`config.mk`:
```
export PLATFORM = ihp-sg13g2
export DESIGN_NAME = nrd_sequencer
export DESIGN_NICKNAME = d
export VERILOG_FILES = /design/src/rtl/nrd_sequencer.sv
export SDC_FILE = /design/constraint.sdc
export NUM_CORES = 1
export LEC_CHECK = 0
export BUFFER_PORTS_ARGS = -buffer_cell sg13g2_buf_2
export CAP_MARGIN = 20
export CORE_AREA = 20 20 83 86
export CTS_CLUSTER_SIZE = 8
export DETAILED_ROUTE_END_ITERATION = 10
export DIE_AREA = 0 0 103 106
export PLACE_DENSITY = 0.59
export SLEW_MARGIN = 25
export SYNTH_ARGS = -nofsm -noshare
export SYNTH_HDL_FRONTEND = slang
export SYNTH_SLANG_ARGS = --single-unit
```
`constraint.sdc`:
```
create_clock -name clk -period 1.2 [get_ports clk]
set_input_delay 0.24 -clock clk [delete_from_list [all_inputs] [get_ports clk]]
set_output_delay 0.24 -clock clk [all_outputs]
set_load 0.02 [all_outputs]
```
`src/rtl/nrd_sequencer.sv`:
```
// Control sequencer for the non-restoring divider: bgn/done handshake, iteration counter, strobes c0..c8.
// Optional divide-by-zero abort is enabled with `define DIVZ_CHECK_EN (adds m_zero input, err output).
module nrd_sequencer #(
   parameter int N     = 8,
   parameter int CNT_W = $clog2(N)
) (
   input  logic             clk,
   input  logic             rst_b,
   input  logic             bgn,
   input  logic             s,
`ifdef DIVZ_CHECK_EN
   input  logic             m_zero,
   output logic             err,
`endif
   output logic             c0,
   output logic             c1,
   output logic             c2,
   output logic             c3,
   output logic             c4,
   output logic             c5,
   output logic             c6,
   output logic             c7,
   output logic             c8,
   output logic             busy,
   output logic             done,
   output logic [CNT_W-1:0] cnt
);

   typedef enum logic [3:0] {
      IDLE    = 4'd0,
      LOAD_Q  = 4'd1,
      LOAD_M  = 4'd2,
      SHIFT   = 4'd3,
      ADDSUB  = 4'd4,
      SETQ    = 4'd5,
      CORRECT = 4'd6,
      OUT_A   = 4'd7,
      OUT_Q   = 4'd8,
      DONE    = 4'd9
   } state_e;

   localparam logic [CNT_W-1:0] LAST = CNT_W'(N - 1);

   state_e           state_q, state_d;
   logic [CNT_W-1:0] cnt_q, cnt_d;
   logic [8:0]       strb_q;
   logic             busy_q, done_q;
   logic             abort_now;

`ifdef DIVZ_CHECK_EN
   logic             err_q;
   // M is loaded on the edge into SHIFT, so the zero test can only be made in SHIFT itself.
   assign abort_now = (state_q == SHIFT) && (cnt_q == '0) && m_zero;
   assign err       = err_q;
`else
   assign abort_now = 1'b0;
`endif

   // State-only strobes, bit k drives ck.
   function automatic logic [8:0] decode(input state_e st);
      logic [8:0] v;
      v = '0;
      case (st)
         LOAD_Q:  v = 9'b0_0000_0011;
         LOAD_M:  v = 9'b0_0000_0100;
         SHIFT:   v = 9'b0_0010_0000;
         ADDSUB:  v = 9'b0_0000_1000;
         SETQ:    v = 9'b0_0100_0000;
         OUT_A:   v = 9'b1_0000_0000;
         OUT_Q:   v = 9'b0_1000_0000;
         default: v = '0;
      endcase
      return v;
   endfunction

   always_comb begin
      state_d = state_q;
      cnt_d   = cnt_q;
      unique case (state_q)
         IDLE:    if (bgn) state_d = LOAD_Q;
         LOAD_Q:  begin
            cnt_d   = '0;
            state_d = LOAD_M;
         end
         LOAD_M:  state_d = SHIFT;
         SHIFT:   state_d = abort_now ? DONE : ADDSUB;
         ADDSUB:  state_d = SETQ;
         SETQ:    begin
            cnt_d   = (cnt_q == LAST) ? '0 : cnt_q + CNT_W'(1);
            state_d = (cnt_q == LAST) ? CORRECT : SHIFT;
         end
         CORRECT: state_d = OUT_A;
         OUT_A:   state_d = OUT_Q;
         OUT_Q:   state_d = DONE;
         DONE:    state_d = IDLE;
         default: state_d = IDLE;
      endcase
   end

   // Outputs are registered from the next state so they line up with the state they belong to.
   always_ff @(posedge clk) begin
      if (rst_b) begin
         state_q <= IDLE;
         cnt_q   <= '0;
         strb_q  <= '0;
         busy_q  <= 1'b0;
         done_q  <= 1'b0;
`ifdef DIVZ_CHECK_EN
         err_q   <= 1'b0;
`endif
      end else begin
         state_q <= state_d;
         cnt_q   <= cnt_d;
         strb_q  <= decode(state_d);
         busy_q  <= (state_d != IDLE);
         done_q  <= (state_d == DONE);
`ifdef DIVZ_CHECK_EN
         err_q   <= abort_now;
`endif
      end
   end

   // s is the live sign of {S,A}: pre-load in ADDSUB, final remainder sign in CORRECT.
   assign c0   = strb_q[0];
   assign c1   = strb_q[1];
   assign c2   = strb_q[2];
   assign c3   = strb_q[3] | ((state_q == CORRECT) & s);
   assign c4   = strb_q[4] | ((state_q == ADDSUB) & ~s);
   assign c5   = strb_q[5] & ~abort_now;
   assign c6   = strb_q[6];
   assign c7   = strb_q[7];
   assign c8   = strb_q[8];
   assign busy = busy_q;
   assign done = done_q;
   assign cnt  = cnt_q;

   a_outbus_excl: assert property (@(posedge clk) disable iff (rst_b) !(c7 && c8));
   a_load_shift:  assert property (@(posedge clk) disable iff (rst_b) !(c3 && c5));
   a_done_busy:   assert property (@(posedge clk) disable iff (rst_b) done |-> busy);

endmodule

```
==> results.py, run 1 <==
metrics = {
    "timing": {
        "worstMarginPinSlew_ps": 172,
        "setup_tns_ps": 0,
        "whs_ps": 195,
        "rsz0062_at_grt": "false",
        "hold_violations": 0,
        "period_share": 0.917,
        "slew_headroom": 0.932,
        "fin_worst_skew_ps": 3.10,
        "timing.fmax_mhz": 909,
        "setup_viol": 0,
        "min_period_ps": 1100,
        "drv_fanout": 0,
        "drv_slew": 0,
    },
    "logic_synthesis": {
        "ys_top_cells_by_count": "16 x dfrbpq_1, 8 x a21oi_1, 8 x nor2_1",
        "syn_area_um2": 1380,
        "synth.top_cell.area_share": 0.566,
        "synth_top_area_cell": "dfrbpq_1",
        "ys_types": 23,
        "ys_ff_latch": 16,
        "ys.warnings.count": 1,
        "postSynthCellCount": 75,
        "synthFlopType": "dfrbpq_1",
        "yosysMostFrequentCell": "dfrbpq_1",
        "synthTopCellsByArea": "dfrbpq_1 57%, a21oi_1 5.2%, nor3_1 4.6%",
        "ys_seq_area_frac": 0.566,
        "synth.avg_cell_area_um2": 18.5,
    },
    "routing": {
        "viasPerCell": 5.37,
        "ant_nets": 0,
        "drt_wl_total_um": 2220,
        "avgRoutedWirePerCell_um": 20.0,
        "first_pass_iters": 4,
        "drc": 0,
        "dr.first_iter.drc_count": 26,
        "vias": 596,
    },
    "setup_path": {
        "crit_path_start": "state_q[0]",
        "end_kind": "output port",
        "critPathRequiredTime_ps": 960,
        "r2r_setup_slack_ps": 250,
        "critPathBufInv": 1,
        "cp_cell_sequence": "nand2b_2 > nor2_1 > a21o_1 > buf_2",
        "cp-start-kind": "flip-flop",
        "crit_family": "flip-flops",
        "slowest_delay_ps": 240,
        "cp_max_fo": 7,
        "arrival_ps": 860,
        "r2r-end": "cnt[2]",
        "slowest_stage": "dfrbpq_1",
        "rr_worst_depth": 4,
        "timing.rr.start": "state_q[3]",
        "worst-setup-path-type": "flip-flop to output port",
    },
    "finish": {
        "syn2layout_area_growth_pct": 17.6,
        "drive_above_1_share": 0.252,
        "instances_no_fill": 111,
        "fin_nets": 117,
        "insertedDiodeCount": 0,
    },
    "floorplan": {
        "initial_core_util": 0.367,
        "core_um2": 3770,
        "chipHeight_um": 106,
        "nWellTaps": 0,
        "die_w_um": 103,
        "std_cell_rows": 16,
        "dieArea_um2": 10900,
        "io_pins": 18,
    },
    "flow_run": {
        "cap_violations": 0,
    },
    "status": {
        "status": "finished, final reports clean",
    },
    "grt": {
        "grt_util_metal4": 0,
        "antenna_found_initial": 0,
        "grt_max_degree": 9,
        "grt.busiest_layer": "Metal2",
        "use_metal2": 0.0809,
        "track_usage": 0.0318,
        "gr-total-overflow": 0,
        "grt_pass1_vias": 613,
        "grt_pass1_wl_um": 3570,
        "gr-usage-metal3": 0.0507,
    },
    "power": {
        "p_sw_frac": 0.182,
        "p_clk_frac": 0.180,
        "power.internal_mw": 0.888,
        "p_seq_frac": 0.711,
        "powerDensity_nw_per_um2": 667,
        "leakage_nw": 139,
        "power_frac_comb": 0.110,
        "power_switching_mw": 0.198,
        "vdd_drop_max_mv": 3.09,
    },
    "hold_path": {
        "worst_hold_path.num_cells": 2,
        "min_path_type": "primary input to flip-flop",
        "min_from": "rst_b",
        "min_to": "cnt[1]",
    },
    "clock_network": {
        "postCtsSetupBuffers": 0,
        "cts_buffer_depth": 2,
        "cts.htree.levels": 2,
        "cts_tree": "done",
        "clkSinkCount": 16,
        "clk_pin_slew_ps": 50,
        "insertion_delay_ps": 190,
        "cts_buffers": 5,
        "clockRootBuffer": "buf_2",
    },
    "place": {
        "io_buffers": 17,
        "place_congestion": 0.482,
        "dpl.cell_count": 106,
        "dp_hpwl_um": 1660,
    },
}
-- flip-flops by register name, summed over array words and instances, names as in the netlist --
name and flops:
state_q 4, busy 1, cnt 3, done 1
strb_q 7
-- worst max path at each step --
stage | endpoint | depth (start not counted)
6_report | c3 | 4
3_3_place_gp | cnt[2] | 4
4_1_cts | c3 | 4
3_5_place_dp | cnt[2] | 4
5_1_grt | c3 | 4
2_1_floorplan | c4 | 2
-- per-layer routing --
| metal | wire (µm) | vias up |
|---|---|---|
| Metal1 | - | 321 |
| Metal3 | 1030 | 13 |
| Metal4 | 55 | 0 |
| Metal2 | 1140 | 262 |
| Metal5 | 0 | - |
-- area by class of cell --
class	count	area, µm²
clock buffer	5	45.4
fill	241	2150
inverter	2	10.9
multi-input combinational	50	481
sequential	16	784
tie	16	116
timing repair buffer	22	191
-- cells by family after synthesis --
group / count (synthesis) / share of synthesized area
buffers and inverters: 8 / 0.0852
AOI/OAI and AO/OA: 15 / 0.105
DFF: 16 / 0.566
other: 1 / 0.00524
and+or+nand+nor: 35 / 0.239
-- placed cells by master (no fill, tap or decap), drive strengths merged --
cell / Yosys / routed
nor3: 7 / 7
buf: 6 / 27
nor2b: 2 / 2
nor2: 8 / 8
o21ai: 5 / 5
a21o: 1 / 1
or4: 2 / 2
or2: 3 / 3
nand3: 1 / 1
nor4: 2 / 2
tiehi: 1 / 16
dfrbpq: 16 / 16
and2: 1 / 1
nand2: 4 / 4
inv: 2 / 2
a21oi: 8 / 8
nand2b: 5 / 5
a221oi: 1 / 1
-- what timing repair did --
item / in CTS / in global routing
hold buffers: 0 / 0
setup endpoints to repair: 0 / 1
resized for setup: 0 / 1
-- per-stage QoR --
| stage | power [mW] | worst slack [ps] | util | cell area [µm²] |
|---|---|---|---|---|
| floorplan | 0.892 | 297 | - | 1490 |
| global placement | 0.899 | 236 | 0.418 | 1580 |
| detailed placement | 0.899 | 253 | 0.418 | 1580 |
| CTS | 1.09 | 77.0 | 0.430 | 1620 |
| global route | 1.13 | 11.4 | 0.431 | 1630 |
| finish | 1.09 | 99.9 | 0.431 | 1630 |
-- power by group through the flow --
stage               sequential [mW]  combinational (mW)  clock (mW)
floorplan                     0.785               0.107           0
global placement              0.780               0.119           0
detailed placement            0.781               0.118           0
CTS                           0.771               0.119       0.203
global route                  0.773               0.133       0.228
finish                        0.772               0.119       0.195
Note: power is estimated with default switching activity, not from simulation.
==> run 2, diff against run 1 <==
- CORE_AREA: 20 20 83 86 -> 20 20 87 90
- DIE_AREA: 0 0 103 106 -> 0 0 107 110
- PLACE_DENSITY: 0.59 -> 0.53
==> results.py, run 2 (synthesis gave the netlist of run 1 again) <==
metrics = {
    "status": {
        "status": "finished, final reports clean",
    },
    "floorplan": {
        "io_pins": 18,
        "std_cell_rows": 17,
        "die_w_um": 107,
        "core_um2": 4290,
        "dieArea_um2": 11800,
        "initial_core_util": 0.323,
        "chipHeight_um": 110,
        "nWellTaps": 0,
    },
    "grt": {
        "track_usage": 0.0310,
        "gr-total-overflow": 0,
        "grt_pass1_wl_um": 3770,
        "grt_pass1_vias": 602,
        "grt_max_degree": 8,
        "antenna_found_initial": 0,
    },
    "clock_network": {
        "clkSinkCount": 16,
        "insertion_delay_ps": 190,
        "cts.htree.levels": 2,
        "cts_buffers": 5,
        "cts_buffer_depth": 2,
        "clockRootBuffer": "buf_2",
        "clk_pin_slew_ps": 50,
        "cts_tree": "done",
    },
    "hold_path": {
        "min_path_type": "primary input to flip-flop",
    },
    "timing": {
        "setup_viol": 0,
        "rsz0062_at_grt": "false",
        "period_share": 0.900,
        "drv_slew": 0,
        "slew_headroom": 0.924,
        "drv_fanout": 0,
        "worstMarginPinSlew_ps": 191,
        "timing.fmax_mhz": 926,
        "fin_worst_skew_ps": 8.46,
        "setup_tns_ps": 0,
        "hold_violations": 0,
        "min_period_ps": 1080,
    },
    "routing": {
        "first_pass_iters": 4,
        "drt_wl_total_um": 2360,
        "wl_metal4_um": 39,
        "highest_layer": "Metal4",
        "ant_nets": 0,
        "drc": 0,
        "avgRoutedWirePerCell_um": 21.3,
        "viasPerCell": 5.29,
        "dr.first_iter.drc_count": 55,
        "vias": 587,
        "wl_metal2_um": 1260,
        "wl_metal3_um": 1060,
    },
    "setup_path": {
        "worst-setup-path-type": "flip-flop to output port",
        "end_kind": "output port",
        "cp-start-kind": "flip-flop",
        "critPathRequiredTime_ps": 960,
        "cp_max_fo": 7,
        "arrival_ps": 840,
    },
    "finish": {
        "final_cell_mix": "22 x buf_2, 16 x dfrbpq_1, 16 x tiehi, 8 x nor2_1, 8 x a21oi_1",
        "syn2layout_area_growth_pct": 17.6,
        "fin_nets": 117,
        "insertedDiodeCount": 0,
        "largest_reg_flops": 7,
        "layout_commonest_cell": "buf_2",
        "instances_no_fill": 111,
        "drive_above_1_share": 0.252,
        "top_register": "strb_q",
    },
    "flow_run": {
        "cap_violations": 0,
    },
    "power": {
        "power.internal_mw": 0.888,
        "leakage_nw": 171,
        "power_switching_mw": 0.204,
        "p_seq_frac": 0.707,
        "power_frac_comb": 0.110,
        "powerDensity_nw_per_um2": 671,
        "p_clk_frac": 0.183,
        "vdd_drop_max_mv": 3.98,
        "p_sw_frac": 0.187,
        "p_total_mw": 1.09,
    },
    "place": {
        "dpl.cell_count": 106,
        "place_congestion": 0.474,
        "dp_hpwl_um": 1860,
        "io_buffers": 17,
    },
}
==> run 2: power by group through the flow <==
stage	logic (mW)	registers (mW)	clock network, mW
final	0.120	0.771	0.200
after global routing	0.135	0.772	0.231
after CTS	0.119	0.770	0.208
after detailed placement	0.118	0.782	0
after global placement	0.119	0.780	0
after floorplan	0.107	0.785	0
==> run 2: path summary, 6_finish.rpt <==
path | start | to | slack (ps) | cells after the start
worst max-delay path | state_q[0] | c3 | 120 | 4
worst min-delay path | rst_b | cnt[2] | 190 | 2
worst max register to register | state_q[0] | cnt[2] | 250 | 5
worst min register to register | cnt[2] | cnt[2] | 340 | 2
==> run 2: layout make-up <==
| type | count | area, µm² |
|---|---|---|
| tie | 16 | 116 |
| inverter | 2 | 10.9 |
| multi-input combinational | 50 | 481 |
| sequential | 16 | 784 |
| fill | 279 | 2660 |
| timing repair buffer | 22 | 191 |
| clock buffer | 5 | 45.4 |
==> run 2: per-layer routing <==
layer / global-route usage / vias up
Metal1: - / 322
Metal2: 0.0742 / 257
Metal3: 0.0519 / 8
Metal4: 0 / 0
Metal5: 0 / -
==> run 2: critical path, cell delays in order (launching register included) <==
cell	delay (ps)
dfrbpq_1	230
nand2b_2	150
nor2_1	70
a21o_1	110
buf_2	100
==> run 2: timing repair <==
item | CTS | global route
hold buffers | 0 | 0
hold endpoints to repair | 0 | 0
endpoints found under the setup margin | 0 | 1
gates resized for setup | 0 | 1
setup buffers | 0 | 0
==> run 2: metrics by stage <==
step | utilization | setup slack [ps] | hold WS (ps) | cell area (µm²)
2_1_floorplan | - | 297 | 299 | 1490
3_3_place_gp | 0.368 | 224 | 326 | 1580
3_5_place_dp | 0.368 | 252 | 331 | 1580
4_1_cts | 0.378 | 89.2 | 190 | 1620
5_1_grt | 0.380 | 7.12 | 178 | 1630
6_report | 0.380 | 120 | 192 | 1630
